**src/rtl/ace_master_fsm.sv**
```systemverilog
// ACE master control: transaction FSM (AW/W/B and AR/R with retry and stall
// timeout) alongside a snoop responder FSM, concurrent or mutually exclusive.
module ace_master_fsm #(
  parameter int MAX_RETRY   = 3,
  parameter int TIMEOUT     = 256,
  parameter int SNOOP_BLOCK = 0
) (
  input  logic       clk,
  input  logic       rst_n,
  input  logic       req_valid,
  input  logic [1:0] req_op,
  output logic       req_ready,
  output logic [1:0] op_sel,
  output logic       done,
  output logic       err,
  input  logic       resp_okay,
  output logic       read_resp_en,
  output logic       AW_VALID,
  output logic       W_VALID,
  output logic       B_READY,
  output logic       AR_VALID,
  output logic       R_READY,
  output logic       CR_VALID,
  output logic       CD_VALID,
  output logic       AC_READY,
  input  logic       AW_READY,
  input  logic       W_READY,
  input  logic       B_VALID,
  input  logic       AR_READY,
  input  logic       R_VALID,
  input  logic       CR_READY,
  input  logic       CD_READY,
  input  logic       AC_VALID,
  output logic       ac_enable,
  input  logic [1:0] snoop_kind,
  output logic       snoop_busy
);

  typedef enum logic [2:0] {
    IDLE  = 3'd0,
    WADDR = 3'd1,
    WDATA = 3'd2,
    BRESP = 3'd3,
    RADDR = 3'd4,
    RDATA = 3'd5
  } txn_state_e;

  typedef enum logic [1:0] {
    S_IDLE  = 2'd0,
    S_CHECK = 2'd1,
    S_CR    = 2'd2,
    S_CRCD  = 2'd3
  } snp_state_e;

  localparam logic [3:0]  MAX_RETRY_C = 4'(MAX_RETRY);
  // Abort fires on the cycle whose increment would make the counter TIMEOUT-1.
  localparam logic [15:0] TMO_LAST_C  = 16'(TIMEOUT - 2);
  localparam logic        BLOCK_C     = (SNOOP_BLOCK != 0);

  txn_state_e  txn_q, txn_d;
  snp_state_e  snp_q, snp_d;
  logic [3:0]  retry_q, retry_d;
  logic [15:0] tmo_q, tmo_d;
  logic [1:0]  op_sel_q, op_sel_d;
  logic        done_q, done_d;
  logic        err_q, err_d;
  logic        cr_done_q, cr_done_d;
  logic        cd_done_q, cd_done_d;

  logic        txn_idle_s;
  logic        snp_idle_s;
  logic        req_ready_s;
  logic        ac_ready_s;
  logic        accept_s;
  logic        ac_enable_s;
  logic        cr_now_s;
  logic        cd_now_s;

  assign txn_idle_s  = (txn_q == IDLE);
  assign snp_idle_s  = (snp_q == S_IDLE);
  // Readies are gated by rst_n so nothing handshakes while reset is held.
  assign ac_ready_s  = rst_n & snp_idle_s & (~BLOCK_C | txn_idle_s);
  assign req_ready_s = rst_n & txn_idle_s & (~BLOCK_C | (snp_idle_s & ~AC_VALID));
  assign accept_s    = req_valid & req_ready_s & (req_op != 2'b11);

  // Transaction next-state, retry bookkeeping and stall timeout.
  always_comb begin
    txn_d    = txn_q;
    retry_d  = retry_q;
    tmo_d    = tmo_q;
    op_sel_d = op_sel_q;
    done_d   = 1'b0;
    err_d    = 1'b0;
    case (txn_q)
      IDLE: begin
        if (accept_s) begin
          op_sel_d = req_op;
          retry_d  = 4'd0;
          txn_d    = (req_op == 2'b10) ? WADDR : RADDR;
        end else begin
          txn_d = IDLE;
        end
      end
      WADDR: begin
        if (AW_READY) txn_d = WDATA;
        else          txn_d = WADDR;
      end
      WDATA: begin
        if (W_READY) txn_d = BRESP;
        else         txn_d = WDATA;
      end
      BRESP: begin
        if (B_VALID) begin
          if (resp_okay) begin
            txn_d  = IDLE;
            done_d = 1'b1;
          end else if (retry_q < MAX_RETRY_C) begin
            retry_d = retry_q + 4'd1;
            txn_d   = WADDR;
          end else begin
            txn_d = IDLE;
            err_d = 1'b1;
          end
        end else begin
          txn_d = BRESP;
        end
      end
      RADDR: begin
        if (AR_READY) txn_d = RDATA;
        else          txn_d = RADDR;
      end
      RDATA: begin
        if (R_VALID) begin
          if (resp_okay) begin
            txn_d  = IDLE;
            done_d = 1'b1;
          end else if (retry_q < MAX_RETRY_C) begin
            retry_d = retry_q + 4'd1;
            txn_d   = RADDR;
          end else begin
            txn_d = IDLE;
            err_d = 1'b1;
          end
        end else begin
          txn_d = RDATA;
        end
      end
      default: begin
        txn_d = IDLE;
      end
    endcase
    // Every handshake moves the FSM, so a state change doubles as the clear.
    if (txn_q == IDLE) begin
      tmo_d = 16'd0;
    end else if (txn_d != txn_q) begin
      tmo_d = 16'd0;
    end else if (tmo_q == TMO_LAST_C) begin
      txn_d = IDLE;
      err_d = 1'b1;
      tmo_d = 16'd0;
    end else begin
      tmo_d = tmo_q + 16'd1;
    end
  end

  // Snoop responder next-state; CR and CD completions tracked separately.
  always_comb begin
    snp_d       = snp_q;
    cr_done_d   = cr_done_q;
    cd_done_d   = cd_done_q;
    ac_enable_s = 1'b0;
    cr_now_s    = cr_done_q | CR_READY;
    cd_now_s    = cd_done_q | CD_READY;
    case (snp_q)
      S_IDLE: begin
        cr_done_d = 1'b0;
        cd_done_d = 1'b0;
        if (AC_VALID && ac_ready_s) begin
          ac_enable_s = 1'b1;
          snp_d       = S_CHECK;
        end else begin
          snp_d = S_IDLE;
        end
      end
      S_CHECK: begin
        if (snoop_kind == 2'b10) snp_d = S_CRCD;
        else                     snp_d = S_CR;
      end
      S_CR: begin
        if (CR_READY) snp_d = S_IDLE;
        else          snp_d = S_CR;
      end
      S_CRCD: begin
        cr_done_d = cr_now_s;
        cd_done_d = cd_now_s;
        if (cr_now_s && cd_now_s) snp_d = S_IDLE;
        else                      snp_d = S_CRCD;
      end
      default: begin
        snp_d = S_IDLE;
      end
    endcase
  end

  // State and status registers.
  always_ff @(posedge clk or negedge rst_n) begin
    if (!rst_n) begin
      txn_q     <= IDLE;
      snp_q     <= S_IDLE;
      retry_q   <= 4'd0;
      tmo_q     <= 16'd0;
      op_sel_q  <= 2'b00;
      done_q    <= 1'b0;
      err_q     <= 1'b0;
      cr_done_q <= 1'b0;
      cd_done_q <= 1'b0;
    end else begin
      txn_q     <= txn_d;
      snp_q     <= snp_d;
      retry_q   <= retry_d;
      tmo_q     <= tmo_d;
      op_sel_q  <= op_sel_d;
      done_q    <= done_d;
      err_q     <= err_d;
      cr_done_q <= cr_done_d;
      cd_done_q <= cd_done_d;
    end
  end

  assign req_ready    = req_ready_s;
  assign op_sel       = op_sel_q;
  assign done         = done_q;
  assign err          = err_q;
  assign AW_VALID     = (txn_q == WADDR);
  assign W_VALID      = (txn_q == WDATA);
  assign B_READY      = (txn_q == BRESP);
  assign AR_VALID     = (txn_q == RADDR);
  assign R_READY      = (txn_q == RDATA);
  assign read_resp_en = (txn_q == RDATA) & R_VALID & resp_okay;
  assign CR_VALID     = (snp_q == S_CR) | ((snp_q == S_CRCD) & ~cr_done_q);
  assign CD_VALID     = (snp_q == S_CRCD) & ~cd_done_q;
  assign AC_READY     = ac_ready_s;
  assign ac_enable    = ac_enable_s;
  assign snoop_busy   = ~snp_idle_s;

endmodule

```
**config.mk**
```make
export PLATFORM = asap7
export DESIGN_NAME = ace_master_fsm
export DESIGN_NICKNAME = d
export VERILOG_FILES = /design/src/rtl/ace_master_fsm.sv
export SDC_FILE = /design/constraint.sdc
export NUM_CORES = 1
export LEC_CHECK = 0
export BUFFER_PORTS_ARGS = -buffer_cell BUFx3_ASAP7_75t_R
export CAP_MARGIN = 20
export CORE_MARGIN = 0.5
export CORE_UTILIZATION = 59
export CORNER = BC
export CTS_BUF_LIST = BUFx8_ASAP7_75t_R
export CTS_CLUSTER_DIAMETER = 5
export DETAILED_ROUTE_END_ITERATION = 7
export GPL_TIMING_DRIVEN = 0
export HOLD_SLACK_MARGIN = 12.0
export PLACE_DENSITY = 0.85
export SLEW_MARGIN = 20
export SYNTH_ARGS = -nofsm -noshare
export SYNTH_HDL_FRONTEND = slang
export SYNTH_SLANG_ARGS = --single-unit
```
**constraint.sdc**
```tcl
# times in ps, capacitances in fF
create_clock -name clk -period 275 [get_ports clk]
set_input_delay 82.5 -clock clk [delete_from_list [all_inputs] [get_ports clk]]
set_output_delay 82.5 -clock clk [all_outputs]
set_load 1 [all_outputs]
```
* Word level (Yosys, flattened, before mapping)
Cells that the tools add are included.
** Word-level totals
- Output and inout port bits :: 16
- Bits in registers :: 31
** Cells by class
- Order comparisons :: 1
- $add $sub $neg :: 2
- Reduce and logical (&&, ||, !) cells :: 8
- Muxes and demuxes :: 45
- Equal/unequal tests :: 16
- Bitwise operators :: 14
** Operator list (count)
- $mux 16 :: 3
- $mux 3 :: 9
- $mux 4 :: 5
- $mux 1 :: 18
- $pmux 3 s6 :: 1
- $add 16x1->16 const B :: 1
- $eq 16x8->1 const B :: 1
- $pmux 4 s3 :: 1
- $and 1x1->1 :: 8
- $eq 2x2->1 const B :: 4
- $pmux 1 s2 :: 4
- $pmux 2 s4 :: 1
- $eq 3x2->1 const B :: 2
- $eq 3x3->1 const B :: 2
- $mux 2 :: 3
- $ne 2x1->1 const B :: 3
- $add 4x1->4 const B :: 1
- $lt 4x2->1 const B :: 1
- $reduce_and 4->1 :: 1
- $eq 3x1->1 const B :: 1
- $logic_not 3->1 :: 1
- $ne 3x3->1 :: 1
- $not 1->1 :: 3
- $or 1x1->1 :: 3
- other kinds (7) :: 8

* Longest topological paths before layout
Gate-level depths: netlist of the first run.
- Word-level depth :: 9
- Gate-level depth with buffers :: 8

* Worst setup path before layout of the first run
OpenSTA, ideal clock, no wires.
- Kind :: register to register
- From :: register tmo_q[4]
- To :: register tmo_q[15]
- Arrival time :: 234.9 ps
- Path slack :: 25.6 ps
- Period minus slack after synthesis :: 249.4 ps
- Stages on the path, launching flop included :: 7
- Data required time :: 260.5 ps
- Path through :: DFFASRHQNx1 -> OR5x1 -> OR4x2 -> OR4x2 -> OR3x1 -> XOR2x2 -> AND2x4
** Between the ends
- Cells in the longest elaborated chain, start to end :: 4
- Elaborated cells between the ends (all ways) :: 5
** Ends and longest elaborated chain
- from (decl) :: line 63 : logic [15:0] tmo_q, tmo_d;
- from (signal assigned) :: line 221 : tmo_q <= tmo_d;
- $add 16x1->16 / $eq 16x8->1 (equally long branches) :: line 162, 157
- $mux 16 * :: line 157 : end else if (tmo_q == TMO_LAST_C) begin
- $mux 16 * :: line 155 : end else if (txn_d != txn_q) begin
- $mux 16 * :: line 153 : if (txn_q == IDLE) begin
- named net tmo_d[15] :: line 63
The timed path passes the listed nets; every way through them passes the cells marked *.
A chain may end at the register's enable or synchronous reset.

* Final worst setup path of the first run
- From :: register txn_q[0]
- To :: output port read_resp_en
** Between the ends
- Cells in the longest elaborated chain, start to end :: 3
** Ends and longest elaborated chain
- from (decl) :: line 60 : txn_state_e txn_q, txn_d;
- from (signal assigned) :: line 218 : txn_q <= txn_d;
- $eq 3x3->1 :: line 239 : assign read_resp_en = (txn_q == RDATA) & R_VALID & resp_okay;
- $and 1x1->1 (2 in a row) :: line 239
- to (decl) :: line 17 : output logic read_resp_en,
No other way between the ends.

==> impl_results.md, run 1 <==
* Most frequent cell after synthesis: DFFASRHQNx1
* Pwr per Cell Area at 20,600 mW/mm²
* Relative slew slack at 78.6%
* # clock sinks at 31
* VDD IR-drop max at 0.00483 V
* Routed len/inst at 1.50 µm
* Synth top area share at 43.8%
* Initial Utilization at 61.8%
* WP depth at 5
* RSZ-0062 raised after global routing: no
* Critical-path cell list: INVx2 -> AND3x1 -> BUFx2 -> AND3x1 -> BUFx3
* Wirelength, routed at 463 µm
* Synthesized flop and latch total at 31
* CP max stage delay at 56 ps
* Initial DRC count at 52
* Drt first pass iters at 4
* Total die area at 59.9 µm²
* Total track usage at 10.7%
* Worst reg2reg endpoint: tmo_q[15]
* Post-synth cell types at 33
* Worst EP required at 193 ps
* First-pass GRT wire length at 801 µm
* Worst-path clk slew at 11 ps
* Area contributors post-synth: DFFASRHQNx1, AND2x2, AND3x1
* RR Startpoint: tmo_q[4]
* CP Launch Type: flip-flop
* Row cnt at 24
* Detailed Place HPWL at 349 µm
* Synth area leader: DFFASRHQNx1
* Antenna cells at 0
* H-Tree Depth at 2
* Hold Path Sink: retry_q[1]
* M2 wire length at 173 µm
* FF-to-FF path depth at 6
* Placed inst area at 32.2 µm²
* Bufs and invs on worst path at 3
* Synth top cells by count: DFFASRHQNx1, INVx1, AND2x2, AND3x1, NAND2x1
* Clk_skew at 2.08 ps
* Setup TNS at 0 ps
* Hold Path Origin: retry_q[1]
* Static leakage at 17.1 nW
* Port buffer count at 31
* Cell mode on critical path: AND3x1
* Max Fclk at 3800 MHz
* Tcrit/Tclk final at 95.8%
* Synth Flop Type: DFFASRHQNx1
* Area growth from synthesis to layout at 25.1%
* FF-to-FF setup slack at 13 ps
* Worst slew pin tran at 68.4 ps
* Gpl congestion at 0.540
* Syn Area/Cell at 0.140 µm²
* I/O pin total at 32
* Setup-failing EPs final at 0
* Layout cell share with drive strength beyond 1 at 35.2%
* DRC at 0
* Vias at 1,952
* Worst hold path depth at 1
* Total of max-cap violations at 0
* Number of global-route vias before repair at 1,884
* Total grt overflow at 0
* Die width at 7.74 µm
* CTS tree: done
* Clk root buf: BUFx8
* CTS Buf Count at 5
* Chip Height at 7.74 µm
* Post-route cell area at 33.5 µm²
* M4 wire len at 39 µm
* Core box area at 43.4 µm²
* Finished Layout Cells at 309
* DR WL M3 at 233 µm
* YS warnings at 1
* Final-report hold violation count at 0
* Crit path kind: flip-flop to output pin
* Arr. time, crit path at 181 ps
* Minimum clock period at 263 ps
* Crit-path max FO at 7
* Endpoint class of the critical path: output pin
* Clock insertion delay at the later pin of the skew report at 36 ps
* Final Max Slew Viols at 0
* Vias/cell at 6.32
* Hold crit path type: flip-flop to flip-flop
* Syn Inst Count at 191
* Status: completed
* Detail Route Antenna Nets at 0
* CP delay by family, top: flip-flops
* Slowest stage cell, crit path: DFFASRHQNx1
* Async set-reset flop share out of synthesis at 100%
* Largest net degree at the start of global routing at 37
* Post-Syn Area at 26.8 µm²
* Inst Count DP at 300
* Clock Path Buffers at 2
* Layout net count at 277
* Sequential-to-total area share from yosys stat at 43.8%
[state kept, by name, indices dropped and copies added, names as in the netlist]
register / count
done: 1
snp_q: 2
err: 1
cd_done_q: 1
cr_done_q: 1
op_sel: 2
retry_q: 4
txn_q: 3
tmo_q: 16
[timing repair]
| item | in CTS | in global routing |
|---|---|---|
| setup endpoints to repair | 0 | 9 |
| setup buffers | 0 | 2 |
| hold endpoints to repair | 0 | 0 |
| hold buffers | 0 | 0 |
| resized for setup | 0 | 1 |
[routing by layer]
metal  GRT usage, %  vias up  part of all wire [%]
M1                -      760                     -
M2             24.9     1045                    37
M3             21.4      123                    50
M4             2.71       24                   8.4
M5             3.52        0                   3.7
M6                0        0                     0
M7                0        -                     0
[metrics by stage]
stage	worst slack, ps	hold WS, ps	power [mW]	utilization, %
floorplan	25.6	37.2	0.442	-
global placement	-30.4	38.7	0.518	74.3
detailed placement	-30.9	39.5	0.520	74.3
CTS	4.42	39.9	0.679	76.8
global route	6.52	40.6	0.713	77.3
finish	11.6	39.7	0.691	77.3
[cell type report]
type	count	area [µm²]
multi-input cells	129	13.4
clock buffers	6	1.05
inverters	21	0.933
tie cells	31	1.36
fillers	211	9.86
clock inverters	1	0.0583
well taps	48	1.40
flip-flops and latches	31	11.8
repair buffers	33	2.90
plain buffers	9	0.685
[how the worst max path moves through the flow]
stage / start / end / slack, ps
after floorplan: tmo_q[4] / tmo_q[15] / 26
after global placement: rst_n / tmo_q[12] / -30
after detailed placement: rst_n / tmo_q[8] / -31
after CTS: rst_n / tmo_q[8] / 4
after global routing: txn_q[0] / read_resp_en / 7
final: txn_q[0] / read_resp_en / 12
[report_power, final]
part	switching (mW)	internal, mW	total [mW]
registers	0.0239	0.159	0.183
logic	0.175	0.176	0.351
clock network	0.0585	0.0994	0.158
[logic make-up after synthesis]
kind of cell | after synthesis | share of synthesized area (%)
AOI/OAI and AO/OA | 35 | 15.8
xor gates and xnor gates | 6 | 3.59
buffers and inverters | 30 | 6.04
DFF | 31 | 43.8
other | 1 | 0.163
and+or+nand+nor | 88 | 30.6
[cell usage in the layout, fill, tap and decap left out, types with 2 or more instances in the layout]
cell type     n
AO22x1        2
OR4x1         3
NAND2x1      15
BUFx2         7
AOI21x1       4
INVx1        20
OR4x2         3
OA21x2        5
AOI211x1      2
DFFASRHQNx1  31
INVx2         2
BUFx3        34
AND2x2       17
NOR2x1        8
BUFx8         6
AO21x1        8
XOR2x2        6
AND4x1        9
OR3x1         8
OAI21x1       6
OA211x2       3
TIEHIx1      31
AND3x1       17
OR2x2         3
(Power assumes the default switching activity.)
==> inputs of run 2 (changes only) <==
--- a/config.mk
+++ b/config.mk
@@ -5,17 +5,18 @@
 export SDC_FILE = /design/constraint.sdc
 export NUM_CORES = 1
 export LEC_CHECK = 0
+export ABC_AREA = 1
 export BUFFER_PORTS_ARGS = -buffer_cell BUFx3_ASAP7_75t_R
 export CAP_MARGIN = 20
 export CORE_MARGIN = 0.5
-export CORE_UTILIZATION = 59
+export CORE_UTILIZATION = 60
 export CORNER = BC
 export CTS_BUF_LIST = BUFx8_ASAP7_75t_R
-export CTS_CLUSTER_DIAMETER = 5
+export CTS_CLUSTER_DIAMETER = 15
 export DETAILED_ROUTE_END_ITERATION = 7
 export GPL_TIMING_DRIVEN = 0
 export HOLD_SLACK_MARGIN = 12.0
-export PLACE_DENSITY = 0.85
+export PLACE_DENSITY = 0.84
 export SLEW_MARGIN = 20
 export SYNTH_ARGS = -nofsm -noshare
 export SYNTH_HDL_FRONTEND = slang
==> run 2 against run 1 <==
Net effect: flip-flop and latch count did not move; routed wire length rose by 12%; synthesized area rose by 29%; hold slack improved by 0.78 ps; synthesized cell count rose by 28%; sequential power fell by 3%; die area rose by 23%; critical endpoint is now req_ready; highest routed layer unchanged.
==> impl_results.md, run 2 <==
* Synth top area share at 34.1%
* Gpl congestion at 0.544
* Synth top cells by count: INVx1, DFFASRHQNx1, NAND2x1, NOR2x1
* Static leakage at 21.1 nW
* Worst slew pin tran at 81.0 ps
* Bufs and invs on worst path at 2
* Layout fillers at 292
* I/O pin total at 32
* Vias/cell at 6.01
* Adder-cell share of the synthesized area at 0%
* Total grt overflow at 0
* Minimum clock period at 255 ps
* CP startpoint: rst_n
* Layout cell share with drive strength beyond 1 at 30.9%
* Crit-path max FO at 35
* Antenna cells at 0
* VDD IR-drop max at 0.00761 V
* Vias at 2,211
* Multi-input gate area at 19.2 µm²
* Row cnt at 27
* Relative slew slack at 74.7%
* RSZ-0062 raised after global routing: no
* Arr. time, crit path at 172 ps
* Final setup margin at 20.2 ps
* DRC at 0
* CP max stage delay at 39 ps
* Clk root buf: BUFx8
* Commonest non-fill, non-tap cell in the layout: INVx1
* Detailed Place HPWL at 413 µm
* CTS resizes at 0
* Detail Route Antenna Nets at 0
* Chip Height at 8.58 µm
* RR Startpoint: txn_q[2]
* Total die area at 73.7 µm²
* Compound-cell area share of the yosys netlist at 12.4%
* H-Tree Depth at 2
* Initial Utilization at 63.0%
* Syn Area/Cell at 0.141 µm²
* Synthesized flop and latch total at 31
* Endpoint class of the critical path: output pin
* Worst EP required at 193 ps
* Status: completed
* Sequential-to-total area share from yosys stat at 34.1%
* Area contributors post-synth: DFFASRHQNx1, NAND2x1, NOR2x1
* Wirelength, routed at 519 µm
* Inst Count DP at 360
* Synth Flop Type: DFFASRHQNx1
* Worst-path clk slew at 10 ps
* Total track usage at 9.26%
* Clock Path Buffers at 2
* Largest family of logic cells by synthesized area: simple AND/OR/NAND/NOR gates
* Post-Place Setup Slack at -4.45 ps
* Register Area at 11.8 µm²
* Pwr per Cell Area at 23,000 mW/mm²
* Largest Register: tmo_q
* Largest net degree at the start of global routing at 36
* Crit path kind: input pin to output pin
* CP delay by family, top: buffers and inverters
* Hold crit path type: flip-flop to flip-flop
* Final Max Slew Viols at 0
* Cell mode on critical path: BUFx3
* Setup-failing EPs final at 0
* Post-synth cell types at 36
* XOR/XNOR Fraction of Synth Area at 4.65%
* First-pass GRT wire length at 889 µm
* Max Fclk at 3920 MHz
* Slowest stage cell, crit path: AND4x2
* Drt first pass iters at 2
* Port buffer count at 31
* Number of global-route vias before repair at 2,112
* Routed len/inst at 1.41 µm
* # hold bufs at CTS at 0
* Async set-reset flop share out of synthesis at 100%
* Total of max-cap violations at 0
* YS warnings at 1
* Die width at 8.58 µm
* Top flop regs: tmo_q: 16 flops, retry_q: 4 flops, txn_q: 3 flops
* Hold Path Origin: op_sel[1]
* CTS tree: done
* Number of flip-flops in the largest register at 16
* CP Launch Type: input pin
* Critical-path cell list: BUFx3 -> AND4x2 -> BUFx3
* Synth area leader: DFFASRHQNx1
* Clock insertion delay at the later pin of the skew report at 36 ps
* Post-CTS setup buffer count at 0
* Core box area at 54.7 µm²
* Post-Syn Area at 34.5 µm²
* Tcrit/Tclk final at 92.7%
* Area growth from synthesis to layout at 19.2%
* Finished Layout Cells at 368
* Final-report hold violation count at 0
* Simple-gate share of the synthesized area at 38.5%
* CTS Buf Count at 5
* Most frequent cell after synthesis: INVx1
* Syn Inst Count at 245
* Hold Worst Slack at 40.4 ps
* # clock sinks at 31
* Clk_skew at 2.08 ps
* Most frequent cells in the layout: INVx1, BUFx3, DFFASRHQNx1, TIEHIx1, NAND2x1
* Initial DRC count at 34
* Layout net count at 329
[run 2: path summary, 6_finish.rpt]
check                             to  slack [ps]  cells after the start
setup / recovery           req_ready          20                      3
hold / removal             op_sel[1]          40                      1
setup reg to reg            tmo_q[8]          40                     11
hold reg to reg            op_sel[1]          40                      1
max in group asynchronous       done         201                      1
min in group asynchronous   txn_q[0]          54                      1
[run 2: where the power goes]
| part | internal (mW) | switching, mW | total [mW] |
|---|---|---|---|
| combinational | 0.238 | 0.384 | 0.622 |
| sequential | 0.151 | 0.0272 | 0.178 |
| clock | 0.0849 | 0.0602 | 0.145 |
| total | 0.474 | 0.471 | 0.945 |
[run 2: stage by stage]
step | TNS, ps | total power, mW | area [µm²] | util (%)
floorplan | 0 | 0.710 | 35.8 | -
global placement | -5.57 | 0.799 | 40.1 | 73.3
detailed placement | -28.4 | 0.805 | 40.1 | 73.3
CTS | 0 | 0.951 | 41.1 | 75.1
global route | 0 | 0.979 | 41.1 | 75.1
finish | 0 | 0.945 | 41.1 | 75.1
[run 2: logic make-up after synthesis]
group	Yosys count
AND/OR/NAND/NOR	114
AO/OA/AOI/OAI	35
buffers and inverters	54
flip-flops	31
XOR/XNOR	10
other	1
[run 2: area by class of cell]
type                    count  area share [%]
plain buffers               6            3.12
clock buffers               5            2.13
clock inverters             3           0.355
inverters                  48            5.43
multi-input cells         159            46.7
flip-flops and latches     31            28.6
well taps                  54            3.83
tie cells                  31            3.30
repair buffers             31            6.60
[run 2: layer usage]
metal / global-route usage [%] / wire length, µm
M6: 0 / 0
M7: 0 / 0
M4: 2.75 / 41
M2: 21.2 / 206
M5: 3.45 / 16
M3: 17.9 / 254
